### src/rtl/traffic_pkg.sv
// Shared lamp/phase types, default dwell times and lamp decode helpers
// for the intersection controller.
package traffic_pkg;

  typedef enum logic [1:0] {
    RED    = 2'd0,
    GREEN  = 2'd1,
    YELLOW = 2'd2
  } light_t;

  typedef enum logic [2:0] {
    MAIN_GRN = 3'd0,
    MAIN_YEL = 3'd1,
    ALL_RED1 = 3'd2,
    SIDE_GRN = 3'd3,
    SIDE_YEL = 3'd4,
    ALL_RED2 = 3'd5,
    PED_WALK = 3'd6
  } phase_t;

  localparam int unsigned DEF_MAIN_MIN = 8;
  localparam int unsigned DEF_SIDE_T   = 6;
  localparam int unsigned DEF_YEL_T    = 3;
  localparam int unsigned DEF_AR_T     = 2;
  localparam int unsigned DEF_WALK_T   = 5;

  // Each road's lamp is a pure function of the phase, so the two roads can
  // never show a non-red aspect in the same phase.
  function automatic light_t mainLamp(input phase_t ph);
    light_t lamp;
    lamp = RED;
    if (ph == MAIN_GRN) lamp = GREEN;
    else if (ph == MAIN_YEL) lamp = YELLOW;
    return lamp;
  endfunction

  function automatic light_t sideLamp(input phase_t ph);
    light_t lamp;
    lamp = RED;
    if (ph == SIDE_GRN) lamp = GREEN;
    else if (ph == SIDE_YEL) lamp = YELLOW;
    return lamp;
  endfunction

endpackage

### src/rtl/phase_timer.sv
// Loadable down-counter that holds at zero; o_zero flags the final cycle of a phase.
module phase_timer #(
  parameter int unsigned   W       = 8,
  parameter logic [W-1:0]  RST_VAL = '0
) (
  input  logic         clk,
  input  logic         rst_n,
  input  logic         i_load,
  input  logic [W-1:0] i_value,
  output logic         o_zero
);

  logic [W-1:0] r_count;

  always_ff @(posedge clk or negedge rst_n) begin
    if (!rst_n) begin
      r_count <= RST_VAL;
    end else if (i_load) begin
      r_count <= i_value;
    end else if (r_count != '0) begin
      r_count <= r_count - 1'b1;
    end
  end

  assign o_zero = (r_count == '0);

endmodule

### src/rtl/intersection_ctrl.sv
// Two-road traffic light controller with optional pedestrian walk phase.
// Define INTERSECTION_PED_WALK_EN to build the pedestrian walk phase.
module intersection_ctrl
  import traffic_pkg::*;
#(
  parameter int unsigned MAIN_MIN = DEF_MAIN_MIN,
  parameter int unsigned SIDE_T   = DEF_SIDE_T,
  parameter int unsigned YEL_T    = DEF_YEL_T,
  parameter int unsigned AR_T     = DEF_AR_T,
  parameter int unsigned WALK_T   = DEF_WALK_T
) (
  input  logic   clk,
  input  logic   rst,
  input  logic   side_req,
  input  logic   ped_req,
  output light_t main_color,
  output light_t side_color,
  output logic   walk,
  output logic   ped_ack,
  output phase_t phase
);

  localparam logic [7:0] MAIN_LD = 8'(MAIN_MIN - 1);
  localparam logic [7:0] SIDE_LD = 8'(SIDE_T - 1);
  localparam logic [7:0] YEL_LD  = 8'(YEL_T - 1);
  localparam logic [7:0] AR_LD   = 8'(AR_T - 1);
  localparam logic [7:0] WALK_LD = 8'(WALK_T - 1);

  phase_t     r_state;
  phase_t     w_next;
  light_t     r_main_color;
  light_t     r_side_color;
  logic       r_side_pend;
  logic       w_ped_pend;
  logic       w_zero;
  logic       w_load;
  logic [7:0] w_load_val;
  logic       w_enter_side;
  logic       w_enter_walk;

  phase_timer #(
    .W       (8),
    .RST_VAL (AR_LD)
  ) u_timer (
    .clk     (clk),
    .rst_n   (rst),
    .i_load  (w_load),
    .i_value (w_load_val),
    .o_zero  (w_zero)
  );

  // Next phase; every transition lands in a different state, so a state
  // change is exactly the timer reload condition.
  always_comb begin
    w_next = r_state;
    case (r_state)
      MAIN_GRN: if (w_zero && (r_side_pend || w_ped_pend)) w_next = MAIN_YEL;
      MAIN_YEL: if (w_zero) w_next = ALL_RED1;
      ALL_RED1: if (w_zero) w_next = w_ped_pend ? PED_WALK : SIDE_GRN;
      SIDE_GRN: if (w_zero) w_next = SIDE_YEL;
      SIDE_YEL: if (w_zero) w_next = ALL_RED2;
      ALL_RED2: if (w_zero) w_next = MAIN_GRN;
      PED_WALK: if (w_zero) w_next = ALL_RED2;
      default:  w_next = ALL_RED2;
    endcase
  end

  always_comb begin
    w_load_val = AR_LD;
    case (w_next)
      MAIN_GRN:           w_load_val = MAIN_LD;
      MAIN_YEL, SIDE_YEL: w_load_val = YEL_LD;
      SIDE_GRN:           w_load_val = SIDE_LD;
      PED_WALK:           w_load_val = WALK_LD;
      default:            w_load_val = AR_LD;
    endcase
  end

  assign w_load       = (w_next != r_state);
  assign w_enter_side = (w_next == SIDE_GRN) && (r_state != SIDE_GRN);
  assign w_enter_walk = (w_next == PED_WALK) && (r_state != PED_WALK);

  // Lamps are decoded from the next phase so they change on the same edge as the state.
  always_ff @(posedge clk or negedge rst) begin
    if (!rst) begin
      r_state      <= ALL_RED2;
      r_main_color <= RED;
      r_side_color <= RED;
    end else begin
      r_state      <= w_next;
      r_main_color <= mainLamp(w_next);
      r_side_color <= sideLamp(w_next);
    end
  end

  // A new request arriving on the entry cycle must survive the clear.
  always_ff @(posedge clk or negedge rst) begin
    if (!rst) begin
      r_side_pend <= 1'b0;
    end else if (side_req) begin
      r_side_pend <= 1'b1;
    end else if (w_enter_side) begin
      r_side_pend <= 1'b0;
    end
  end

`ifdef INTERSECTION_PED_WALK_EN
  logic r_ped_pend;
  logic r_walk;
  logic r_ped_ack;

  always_ff @(posedge clk or negedge rst) begin
    if (!rst) begin
      r_ped_pend <= 1'b0;
    end else if (ped_req) begin
      r_ped_pend <= 1'b1;
    end else if (w_enter_walk) begin
      r_ped_pend <= 1'b0;
    end
  end

  always_ff @(posedge clk or negedge rst) begin
    if (!rst) begin
      r_walk    <= 1'b0;
      r_ped_ack <= 1'b0;
    end else begin
      r_walk    <= (w_next == PED_WALK);
      r_ped_ack <= w_enter_walk;
    end
  end

  assign w_ped_pend = r_ped_pend;
  assign walk       = r_walk;
  assign ped_ack    = r_ped_ack;
`else
  logic w_unused_ped;
  assign w_unused_ped = ped_req ^ w_enter_walk;
  assign w_ped_pend   = 1'b0;
  assign walk         = 1'b0;
  assign ped_ack      = 1'b0;
`endif

  assign main_color = r_main_color;
  assign side_color = r_side_color;
  assign phase      = r_state;

endmodule

### config.mk
export PLATFORM = asap7
export DESIGN_NAME = intersection_ctrl
export DESIGN_NICKNAME = d
export VERILOG_FILES = /design/src/rtl/traffic_pkg.sv /design/src/rtl/phase_timer.sv /design/src/rtl/intersection_ctrl.sv
export SDC_FILE = /design/constraint.sdc
export NUM_CORES = 1
export LEC_CHECK = 0
export BUFFER_PORTS_ARGS = -buffer_cell BUFx2_ASAP7_75t_R
export CAP_MARGIN = 20
export CORE_MARGIN = 2
export CORE_UTILIZATION = 45
export CORNER = WC
export CTS_BUF_LIST = BUFx8_ASAP7_75t_R
export DETAILED_ROUTE_END_ITERATION = 6
export GPL_ROUTABILITY_DRIVEN = 0
export PLACE_DENSITY = 0.66
export RECOVER_POWER = 25
export SETUP_SLACK_MARGIN = 2.0
export SLEW_MARGIN = 20
export SYNTH_ARGS = -nofsm -noshare
export SYNTH_HDL_FRONTEND = slang
export SYNTH_SLANG_ARGS = --single-unit
### constraint.sdc
# times in ps, capacitances in fF
create_clock -name clk -period 430 [get_ports clk]
set_input_delay 64.5 -clock clk [delete_from_list [all_inputs] [get_ports clk]]
set_output_delay 64.5 -clock clk [all_outputs]
set_load 3 [all_outputs]
# ---- After elaboration in Yosys (flattened, before gate mapping)
# Cells that the tools add are included.
dict set report totals {
  register_bits 16
  output_inout_bits 9
}
dict set report classes {
  add_sub_neg 1
  muxes 16
  n_reduce_logical 10
  eq_ne 12
}
# operator n
set ops {}
lappend ops {{two-way mux 3 bit} 6}
lappend ops {{case mux 3 bit (6 select lines)} 1}
lappend ops {{two-way mux 8 bit} 2}
lappend ops {{equality test 3 bit, second input constant} 5}
lappend ops {{case mux 3 bit (4 select lines)} 1}
lappend ops {{equality test 3 x 2 -> 1 bit, second input constant} 3}
lappend ops {{zero test 8 bit} 1}
lappend ops {{two-way mux 2 bit} 4}
lappend ops {{nonzero test 8 bit} 1}
lappend ops {{subtractor 8 x 1 -> 8 bit, second input constant} 1}
lappend ops {{equality test 3 x 1 -> 1 bit, second input constant} 2}
lappend ops {{zero test 3 bit} 2}
lappend ops {{nonzero test 2 bit} 2}
lappend ops {{OR reduction 2 bit} 2}
lappend ops {{!= test 3 x 2 -> 1 bit, second input constant} 1}
lappend ops {{!= test 3 bit} 1}
lappend ops {{logical AND 1 bit} 2}
lappend ops {{two-way mux 1 bit} 2}

# ---- Logic depth before layout (Yosys ltp)
# Gate-level depths: netlist (run 1).
dict set report depth {
  depth_word 8
  mapped_depth 6
}

# ---- By module
# Synthesis (run 1) repeated with hierarchy kept, for this count alone.
dict set report unflattened {
  cells_unflattened 109
  hier_area_um2 15.776
}
# module cells_per_inst n_inst area_each_um2
set by_module_without_submodules {}
lappend by_module_without_submodules {intersection_ctrl 65 1 8.529}
lappend by_module_without_submodules {phase_timer 44 1 7.246}

# ---- Worst setup path before layout (run 1)
# No wires, ideal clock.
dict set report synth_path {
  path_type {flip-flop to flip-flop}
  from {register u_timer.r_count[0]}
  to {register r_side_color[1], in the netlist side_color[1]}
  arrival_ps 302.6
  slack_ps 92.6
  path_stages_with_launch 7
  required_ps 395.2
  n_path_buf 2
  setup_ps 34.8
  period_less_slack_ps 337.4
  path_cell_list {DFFASRHQNx1 AND4x1 BUFx6f NAND2x2 BUFx6f AND4x2 AO21x1}
}
dict set report synth_via {
  elab_chain_len 7
  word_cells_on_any_way 13
}
# element line_no
set synth_rtl {}
lappend synth_rtl {{start: declaration} phase_timer.sv:13} ;# logic [W-1:0] r_count;
lappend synth_rtl {{start signal: assignment} phase_timer.sv:19} ;# r_count <= i_value;
lappend synth_rtl {{start signal: assignment} phase_timer.sv:21} ;# r_count <= r_count - 1'b1;
lappend synth_rtl {{zero test 8 bit (*)} phase_timer.sv:25} ;# assign o_zero = (r_count == '0);
lappend synth_rtl {{logical AND 1 bit} intersection_ctrl.sv:57} ;# MAIN_GRN: if (w_zero && (r_side_pend || w_ped_pend)) w_next = MAIN_YEL;
lappend synth_rtl {{two-way mux 3 bit} intersection_ctrl.sv:57}
lappend synth_rtl {{case mux 3 bit (6 select lines) (*)} intersection_ctrl.sv:56} ;# case (r_state)
lappend synth_rtl {{equality test 3 bit} traffic_pkg.sv:41} ;# else if (ph == SIDE_YEL) lamp = YELLOW;
lappend synth_rtl {{two-way mux 2 bit} traffic_pkg.sv:41}
lappend synth_rtl {{two-way mux 2 bit (*)} traffic_pkg.sv:40} ;# if (ph == SIDE_GRN) lamp = GREEN;
lappend synth_rtl {{end signal: assignment} intersection_ctrl.sv:92} ;# r_side_color <= sideLamp(w_next);
lappend synth_rtl {{end: declaration} intersection_ctrl.sv:32} ;# light_t r_side_color;
# Every way passes the cells marked *; elsewhere a longest branch is shown, timed or not.
# A chain may end at the register's enable or synchronous reset.

# ---- Final worst setup path (run 1)
dict set report layout_path {
  from {register u_timer.r_count[2]}
  to {register u_timer.r_count[0]}
}
dict set report layout_via {
  elab_chain_len 8
  word_cells_on_any_way 20
}
# element line_no
set layout_rtl {}
lappend layout_rtl {{zero test 8 bit} phase_timer.sv:25}
lappend layout_rtl {{logical AND 1 bit} intersection_ctrl.sv:57}
lappend layout_rtl {{two-way mux 3 bit} intersection_ctrl.sv:57}
lappend layout_rtl {{case mux 3 bit (6 select lines)} intersection_ctrl.sv:56}
lappend layout_rtl {{equality test 3 x 1 -> 1 bit or equality test 3 bit (tied branches)} intersection_ctrl.sv:70} ;# case (w_next)
lappend layout_rtl {{OR reduction 2 bit} intersection_ctrl.sv:70}
lappend layout_rtl {{case mux 3 bit (4 select lines)} intersection_ctrl.sv:70}
lappend layout_rtl {{two-way mux 8 bit} phase_timer.sv:18} ;# end else if (i_load) begin
# Several ways; a longest one is shown, not always the timed one.

==> results of run 1 <==
## final cells by class
class,instances,area [um^2]
Tap cell,38,1.11
Fill cell,172,11.6
Tie cell,18,0.787
Inverter,11,0.496
Sequential cell,16,6.07
Clock buffer,4,0.700
Multi-Input combinational cell,57,5.82
Timing Repair Buffer,12,0.875
## where the power goes
group,switching [mW],internal [mW]
clock,0.0110,0.0246
sequential,0.0146,0.0531
combinational,0.0494,0.0585
total,0.0750,0.136
## cells by family after synthesis
kind of cell    count (synthesis)  synth area share [%]
compound gates                 23                  18.0
xor+xnor                        3                  3.61
other cells                     2                 0.656
simple gates                   30                  21.0
buf+inv                        20                  10.3
fa+ha+maj                       1                 0.984
flops                          16                  45.5
## path summary, 6_finish.rpt
kind / slack, ps / to / start / depth (start not counted)
max in group asynchronous: 353 / phase[2]$_DFF_PN1_ / rst / 1
setup / recovery: 54 / u_timer.r_count[0]$_DFFE_PN1P_ / u_timer.r_count[2]$_DFFE_PN0P_ / 3
min in group clk: 33 / r_side_pend$_DFFE_PN0P_ / side_req / 2
hold reg to reg: 97 / u_timer.r_count[7]$_DFFE_PN0P_ / u_timer.r_count[7]$_DFFE_PN0P_ / 2
hold / removal: 14 / main_color[1]$_DFF_PN0_ / rst / 1
setup reg to reg: 54 / u_timer.r_count[0]$_DFFE_PN1P_ / u_timer.r_count[2]$_DFFE_PN0P_ / 3
## stage by stage
stage	worst slack [ps]	area, um^2
3_3_place_gp	58.6	15.1
3_5_place_dp	57.5	15.1
4_1_cts	55.0	15.8
6_report	54.2	15.8
5_1_grt	45.3	15.8
2_1_floorplan	92.6	14.0
## per-layer routing
layer	global-route usage, %	part of all wire, %
M7	0	0
M3	5.55	46
M4	1.82	11
M6	0	0
M5	0.970	3.2
M2	7.03	39
## state kept, by name, summed over array words and instances (netlist names)
register / count
main_color: 2
phase: 3
r_side_pend: 1
side_color: 2
u_timer.r_count: 8
## Yosys cell counts, drive strengths merged
| cell | n | area, um^2 |
|---|---|---|
| MAJ | 1 | 0.131 |
| BUF | 9 | 0.875 |
| AND4 | 4 | 0.437 |
| NAND2 | 5 | 0.496 |
| AO221 | 1 | 0.160 |
| AND2 | 6 | 0.525 |
| OR2 | 2 | 0.204 |
| OA211 | 3 | 0.350 |
| OA21 | 7 | 0.714 |
| AND3 | 9 | 0.787 |
| AO21 | 8 | 0.714 |
| DFFASRHQN | 16 | 6.07 |
| OR3 | 1 | 0.0875 |
| AOI21 | 4 | 0.467 |
| XNOR2 | 3 | 0.481 |
| INV | 11 | 0.496 |
| TIEHI | 1 | 0.0437 |
| NOR2 | 3 | 0.262 |
| TIELO | 1 | 0.0437 |
## placed cells by master, fill, tap and decap left out, types with 2 or more instances in the layout
cell type,Yosys,routed
AO21x1,7,7
OA21x2,7,7
AND2x2,6,6
DFFASRHQNx1,16,16
INVx1,10,10
AND4x1,2,2
OA211x2,3,3
BUFx2,4,12
NOR2x1,3,3
AND4x2,2,2
XNOR2x2,3,3
TIEHIx1,1,16
AOI21x1,4,4
BUFx8,0,4
NAND2x1,4,4
TIELOx1,1,2
AND3x1,9,9
==> metrics, run 1 <==
count of final max-slew check failures=0; Crit path max-delay family=simple AND/OR/NAND/NOR gates; Root Buffer=BUFx8; H-tree Lvls=1; FMAX=2660 MHz; worst-path fanout max=9; Seq/Total Area, Yosys=45.5%; synthesized instance count=95; DR vias/cell=5.42; CTS tree=done; Initial Util=48.6%; CTS Hold Buffers Added=0; clock sink count=16; Rel. slew slack=57.7%; post-route setup TNS=0 ps; Avg Cell Area, Syn=0.140 um^2; P per Cell Area=13300 nW/um^2; Yosys warnings=1; crit-path cells=AND4x1 > AND3x1 > AO221x2; ANT nets after route=0; Hold Fails Final Rpt=0; Nets=123; number of max-cap violations=0; Post-DP HPWL=163 um; CP bufs+invs=0; Finished Layout Cells=156; area grow syn2layout=18.8%; Core Util, Final=57.8%; GRT Util Overall=3.12%; #FFs+latches synth=16; DRC=0; Setup Buffers After CTS=0; clk_skew=1.81 ps; Hold Path Class=in2async; hold_ws=14.3 ps; n_diodes=0; total gr overflow=0; RSZ-0062 raised after global routing=no; Cell Area, Synth=13.3 um^2; Placed Cells=152; full die area=89.2 um^2; peak supply drop=5.85 mV; Die Ht=9.44 um; initial DRC count=22; Power Total=0.211 mW; fin crit share=87.4%; largest net degree at the start of global routing=17; worst-skew pair later-pin latency=61 ps; CTS resizes=0; Worst Path Arrival=408 ps; final wirelength=222 um; Via Count=845; CP peak stage delay=106 ps; status=completed; Worst Path Required=462 ps; Lkg Pwr=148 nW; fraction of layout cells with a size suffix above 1=37.3%; final setup violation count=0; Distinct cells, synth=27; Worst-path clk slew=20 ps; type of origin of the critical path=flop; IO Pins=13; vias in the first global route=782; transition time at the pin with the least slew margin=135 ps; M3 routed WL=102 um; DR WL M4=25 um; Worst Setup End Kind=flop; WL M2=87 um; floorplan core area=27.4 um^2; Num CTS Buffers=3; CP max stage cell=AND4x1; DRT Pass-1 Iters=3; clock buffer depth=2; Port Buffers=9; num rows=19; Die X=9.44 um; first-pass GRT wire length=363 um; drt wl/cell=1.42 um; crit path time final=376 ps; crit path kind=reg2reg
No activity file was read; power rests on OpenSTA's default activity.
==> run 2, diff against run 1 <==
ABC_AREA = 1   (was default)
CTS_CLUSTER_DIAMETER = 15   (was default)
==> run 2 against run 1 <==
Net effect:
- global-route usage up 0.10 points
- area after synthesis grew 13%
- first-iteration DRC count fell by 41%
- sequential cell count did not move
- final area is 14% higher
- power fell by 0.12%
- register-to-register slack lost 34 ps
- sequential power fell by 4.0%
- clock skew about the same
- worst setup slack lost 34 ps
==> metrics, run 2 <==
Crit path max-delay family=simple AND/OR/NAND/NOR gates; Avg Cell Area, Syn=0.144 um^2; CTS resizes=0; Hold Fails Final Rpt=0; status=completed; CP peak stage delay=109 ps; Die Ht=9.79 um; num rows=20; CP max stage cell=DFFASRHQNx1; fin crit share=95.2%; Hold Path Class=in2async; Worst Setup End Kind=flop; clock sink count=16; synthesized instance count=105; Post-DP HPWL=204 um; M3 routed WL=128 um; WL M2=82 um; cell count of the worst reg-to-reg path=8; DRT Pass-1 Iters=2; CTS tree=done; fraction of layout cells with a size suffix above 1=30.4%; count leader, synth=INVx1; Rel. slew slack=64.9%; GRT Util Overall=3.22%; largest net degree at the start of global routing=17; fraction of registers with async set/reset=100%; Via Count=916; first-pass GRT wire length=395 um; total gr overflow=0; FMAX=2440 MHz; crit path time final=410 ps; final setup violation count=0; CP bufs+invs=1; P per Cell Area=11700 nW/um^2; DRC=0; commonest cells in the synthesized netlist=17 x INVx1, 16 x DFFASRHQNx1, 9 x NAND2x1, 9 x NOR2x1; Worst-path clk slew=19 ps; most frequent cells in the layout=17 x INVx1, 16 x DFFASRHQNx1, 16 x TIEHIx1; Root Buffer=BUFx8; post-placement cell area=17.5 um^2; peak supply drop=5.84 mV; final wirelength=238 um; Die X=9.79 um; drt wl/cell=1.36 um; type of origin of the critical path=flop; instance count on the critical path=8; reg2reg end=u_timer.r_count[0]$_DFFE_PN1P_; Setup Buffers After CTS=0; IO Pins=13; Final Cell Area=18.0 um^2; worst-skew pair later-pin latency=61 ps; crit path kind=reg2reg; post-synthesis adder-cell area fraction=0%; post-route setup TNS=0 ps; ANT nets after route=0; Nets=141; Initial Util=48.8%; simple-gate share of the synthesized area=29.9%; max FFs per register=8; transition time at the pin with the least slew margin=112 ps; Main synth FF type=DFFASRHQNx1; Core Util, Final=58.3%; clk_skew=1.80 ps; vias in the first global route=891; DR vias/cell=5.23; crit-path cells=NAND2x2 > NOR2x2 > NAND2x2 > OR2x2 > NAND2x2 > INVx2 > OAI21x1 > OAI21x1; DR WL M4=17 um; initial DRC count=13; Yosys warnings=1; reg-to-reg startpoint=u_timer.r_count[1]$_DFFE_PN0P_; n_diodes=0; Distinct cells, synth=28; Cell Area, Synth=15.1 um^2; H-tree Lvls=1; CP most frequent cell=NAND2x2; floorplan core area=30.9 um^2; reg-to-reg slack, setup=20 ps; largest register by flop count=u_timer.r_count; CTS Hold Buffers Added=0; Worst Path Required=462 ps; Worst Path Arrival=441 ps; Power Total=0.211 mW; largest family of logic cells by synthesized area=simple AND/OR/NAND/NOR gates; Num CTS Buffers=3; number of max-cap violations=0; Seq/Total Area, Yosys=40.2%; clock buffer depth=2; #FFs+latches synth=16; post-synthesis xor/xnor area fraction=3.19%; full die area=95.8 um^2; cell accounting for the most synthesized area=DFFASRHQNx1; compound-gate portion of the synthesized area=16.3%; top cells by area, synth=DFFASRHQNx1 40%, NAND2x2 7.7%, AOI21x1 6.2%; Synth top area share=40.2%; count of final max-slew check failures=0; area grow syn2layout=19.4%; worst-path fanout max=6; commonest non-fill, non-tap cell in the layout=INVx1; RSZ-0062 raised after global routing=no; Port Buffers=9; Lkg Pwr=161 nW
==> run 2: cell count changes in the layout (fill, tap and decap cells not counted), moves of 6 or more <==
cell,change
OAI21x1,+6
NAND2x2,+7
NOR2x1,+6
INVx1,+7
AND3x1,-7
==> run 2: cell type report <==
class                   instances  area, um^2
inverters                      19       0.919
repair buffers                 15        1.09
flip-flops and latches         16        6.07
clock buffers                   3       0.525
fillers                       177        12.9
tie cells                      18       0.787
multi-input cells              64        7.45
well taps                      40        1.17
==> run 2: layer usage <==
metal  global-route usage, %  up-vias  share of wire, %
M6                         0        0                 0
M5                      1.39        0               3.8
M7                         0        -                 0
M1                         -      364                 -
M3                      6.90       40                54
M2                      6.19      499                34
M4                      1.16       13               7.1
==> run 2: cell families (layout without fill, tap and decap cells) <==
kind of cell,after synthesis,count (layout)
other,2,18
and+or+nand+nor,40,40
xor gates and xnor gates,3,3
AOI/OAI and AO/OA,21,21
DFF,16,16
buffers and inverters,23,37
==> run 2: worst max path at each step <==
| stage | start | to | slack (ps) |
|---|---|---|---|
| 5_1_grt | u_timer.r_count[1]$_DFFE_PN0P_ | u_timer.r_count[0]$_DFFE_PN1P_ | 3 |
| 4_1_cts | u_timer.r_count[1]$_DFFE_PN0P_ | u_timer.r_count[0]$_DFFE_PN1P_ | 20 |
| 2_1_floorplan | u_timer.r_count[3]$_DFFE_PN0P_ | u_timer.r_count[0]$_DFFE_PN1P_ | 29 |
| 6_report | u_timer.r_count[1]$_DFFE_PN0P_ | u_timer.r_count[0]$_DFFE_PN1P_ | 20 |
| 3_3_place_gp | u_timer.r_count[1]$_DFFE_PN0P_ | u_timer.r_count[0]$_DFFE_PN1P_ | 25 |
| 3_5_place_dp | u_timer.r_count[1]$_DFFE_PN0P_ | u_timer.r_count[0]$_DFFE_PN1P_ | 18 |
==> run 2: per-stage QoR <==
| stage | hold slack, ps | setup slack [ps] | cells |
|---|---|---|---|
| 2_1_floorplan | 21.7 | 29.3 | 121 |
| 3_3_place_gp | 86.9 | 24.8 | 172 |
| 3_5_place_dp | 86.9 | 18.0 | 172 |
| 4_1_cts | 17.0 | 19.6 | 175 |
| 5_1_grt | 18.3 | 3.37 | 175 |
| 6_report | 14.9 | 20.5 | 175 |
==> run 2: power by group <==
group / switching [mW] / leakage [nW] / internal (mW)
Clock: 0.0104 / 9.90 / 0.0185
Combinational: 0.0707 / 115 / 0.0464
Sequential: 0.0132 / 36.4 / 0.0517
Total: 0.0943 / 161 / 0.117
==> run 3, diff against run 2 <==
==> constraint.sdc (replaced) <==
# times in ps, capacitances in fF
create_clock -name clk -period 520 [get_ports clk]
set_input_delay 26 -clock clk [delete_from_list [all_inputs] [get_ports clk]]
set_output_delay 26 -clock clk [all_outputs]
set_load 3 [all_outputs]
==> run 3 against run 2 <==
Net effect:
- the run now ends with hold timing unresolved
- sequential share of layout area up 0.41 points
- final area down 1.2%
- non-clock buffer count down 3
- sequential power down 14%
- critical path type unchanged
- critical endpoint unchanged
- largest power group unchanged
==> metrics, run 3 (synthesized netlist as in run 2, its figures left out) <==
hold_ws=-0.590 ps; Worst Path Arrival=458 ps; worst-path fanout max=6; cell count of the worst reg-to-reg path=8; Root Buffer=BUFx8; FILL cells=174; DRC=0; total gr overflow=0; vias in the first global route=802; final setup violation count=0; post-route setup TNS=0 ps; fin crit share=81.7%; Initial Util=48.8%; Rel. slew slack=65.1%; full die area=95.8 um^2; final wirelength=219 um; Post-DP HPWL=189 um; Port Buffers=9; largest register by flop count=u_timer.r_count; n_diodes=0; DR vias/cell=4.91; failing checks=hold timing; commonest non-fill, non-tap cell in the layout=INVx1; transition time at the pin with the least slew margin=112 ps; CTS tree=done; GRT Util Overall=2.91%; clock sink count=16; Via Count=845; most frequent cells in the layout=17 x INVx1, 16 x DFFASRHQNx1, 16 x TIEHIx1; worst-skew pair later-pin latency=61 ps; IO Pins=13; Num CTS Buffers=3; instance count on the critical path=8; Lkg Pwr=158 nW; fraction of layout cells with a size suffix above 1=28.8%; ANT nets after route=0; CP bufs+invs=1; CP max stage cell=DFFASRHQNx1; RSZ-0062 raised after global routing=no; FMAX=2350 MHz; count of final max-slew check failures=0; clock buffer depth=2; peak supply drop=6.06 mV; crit-path cells=NAND2x2 > NOR2x2 > NAND2x2 > OR2x2 > NAND2x2 > INVx2 > OAI21x1 > OAI21x1; CTS resizes=0; drt wl/cell=1.27 um; largest net degree at the start of global routing=17; Die Ht=9.79 um; most used routing layer in global routing=M2; first-pass GRT wire length=361 um; num rows=20; CP peak stage delay=122 ps; Worst-path clk slew=19 ps; P per Cell Area=9580 nW/um^2; reg-to-reg slack, setup=95 ps; reg2reg end=u_timer.r_count[0]$_DFFE_PN1P_; Worst Setup End Kind=flop; clk_skew=1.74 ps; initial DRC count=23; Hold Fails Final Rpt=8; max FFs per register=8; Crit path max-delay family=simple AND/OR/NAND/NOR gates; GR Util M2=6.71%; area grow syn2layout=18.0%; type of origin of the critical path=flop; H-tree Lvls=1; Worst Path Required=553 ps; number of max-cap violations=0; Hold Path Class=in2async; M3 usage=5.48%; reg-to-reg startpoint=u_timer.r_count[3]$_DFFE_PN0P_; status=finished, violations left; Die X=9.79 um; crit path kind=reg2reg; CP most frequent cell=NAND2x2; M4 Usage GRT=0.914%; Nets=138; DRT Pass-1 Iters=2; crit path time final=425 ps; floorplan core area=30.9 um^2
[run 3: cell types whose count changed in the layout (fill, tap and decap cells not counted)]
cell / previous run / this run
BUFx2: 15 / 12
[run 3: worst max path at each step]
stage,from,endpoint,slack (ps)
floorplan,u_timer.r_count[3]$_DFFE_PN0P_,u_timer.r_count[0]$_DFFE_PN1P_,119
global placement,u_timer.r_count[5]$_DFFE_PN0P_,u_timer.r_count[0]$_DFFE_PN1P_,96
detailed placement,u_timer.r_count[5]$_DFFE_PN0P_,u_timer.r_count[0]$_DFFE_PN1P_,91
CTS,u_timer.r_count[3]$_DFFE_PN0P_,u_timer.r_count[0]$_DFFE_PN1P_,93
global route,u_timer.r_count[3]$_DFFE_PN0P_,u_timer.r_count[0]$_DFFE_PN1P_,82
finish,u_timer.r_count[3]$_DFFE_PN0P_,u_timer.r_count[0]$_DFFE_PN1P_,95
[run 3: layer usage]
layer  share of wire [%]  wire length, um
M2                    42               93
M3                    50              109
M4                   3.2                7
M5                   3.7                8
M6                     0                0
M7                     0                0
[run 3: area by class of cell]
cell class              count  area (um^2)  area share [%]
clock buffers               3        0.525            2.95
inverters                  19        0.919            5.16
multi-input cells          64         7.45            41.9
flip-flops and latches     16         6.07            34.1
well taps                  40         1.17            6.56
tie cells                  18        0.787            4.43
repair buffers             12        0.875            4.92
[run 3: power breakdown]
part           internal, mW  switching [mW]
Combinational        0.0361          0.0545
Sequential           0.0427          0.0130
Clock                0.0153         0.00855
[run 3: repair_timing]
action,CTS,global route
endpoints found under the hold margin,17,0
hold buffers,2,0
setup buffers,0,0
[run 3: through the flow]
| stage | total power [mW] | cell area (um^2) | setup WS, ps | cells | util, % |
|---|---|---|---|---|---|
| 2_1_floorplan | 0.138 | 15.8 | 119 | 121 | - |
| 3_3_place_gp | 0.147 | 17.1 | 96.3 | 167 | 55.4 |
| 3_5_place_dp | 0.148 | 17.1 | 91.1 | 167 | 55.4 |
| 4_1_cts | 0.172 | 17.8 | 93.0 | 172 | 57.5 |
| 5_1_grt | 0.178 | 17.8 | 82.4 | 172 | 57.5 |
| 6_report | 0.170 | 17.8 | 94.9 | 172 | 57.5 |
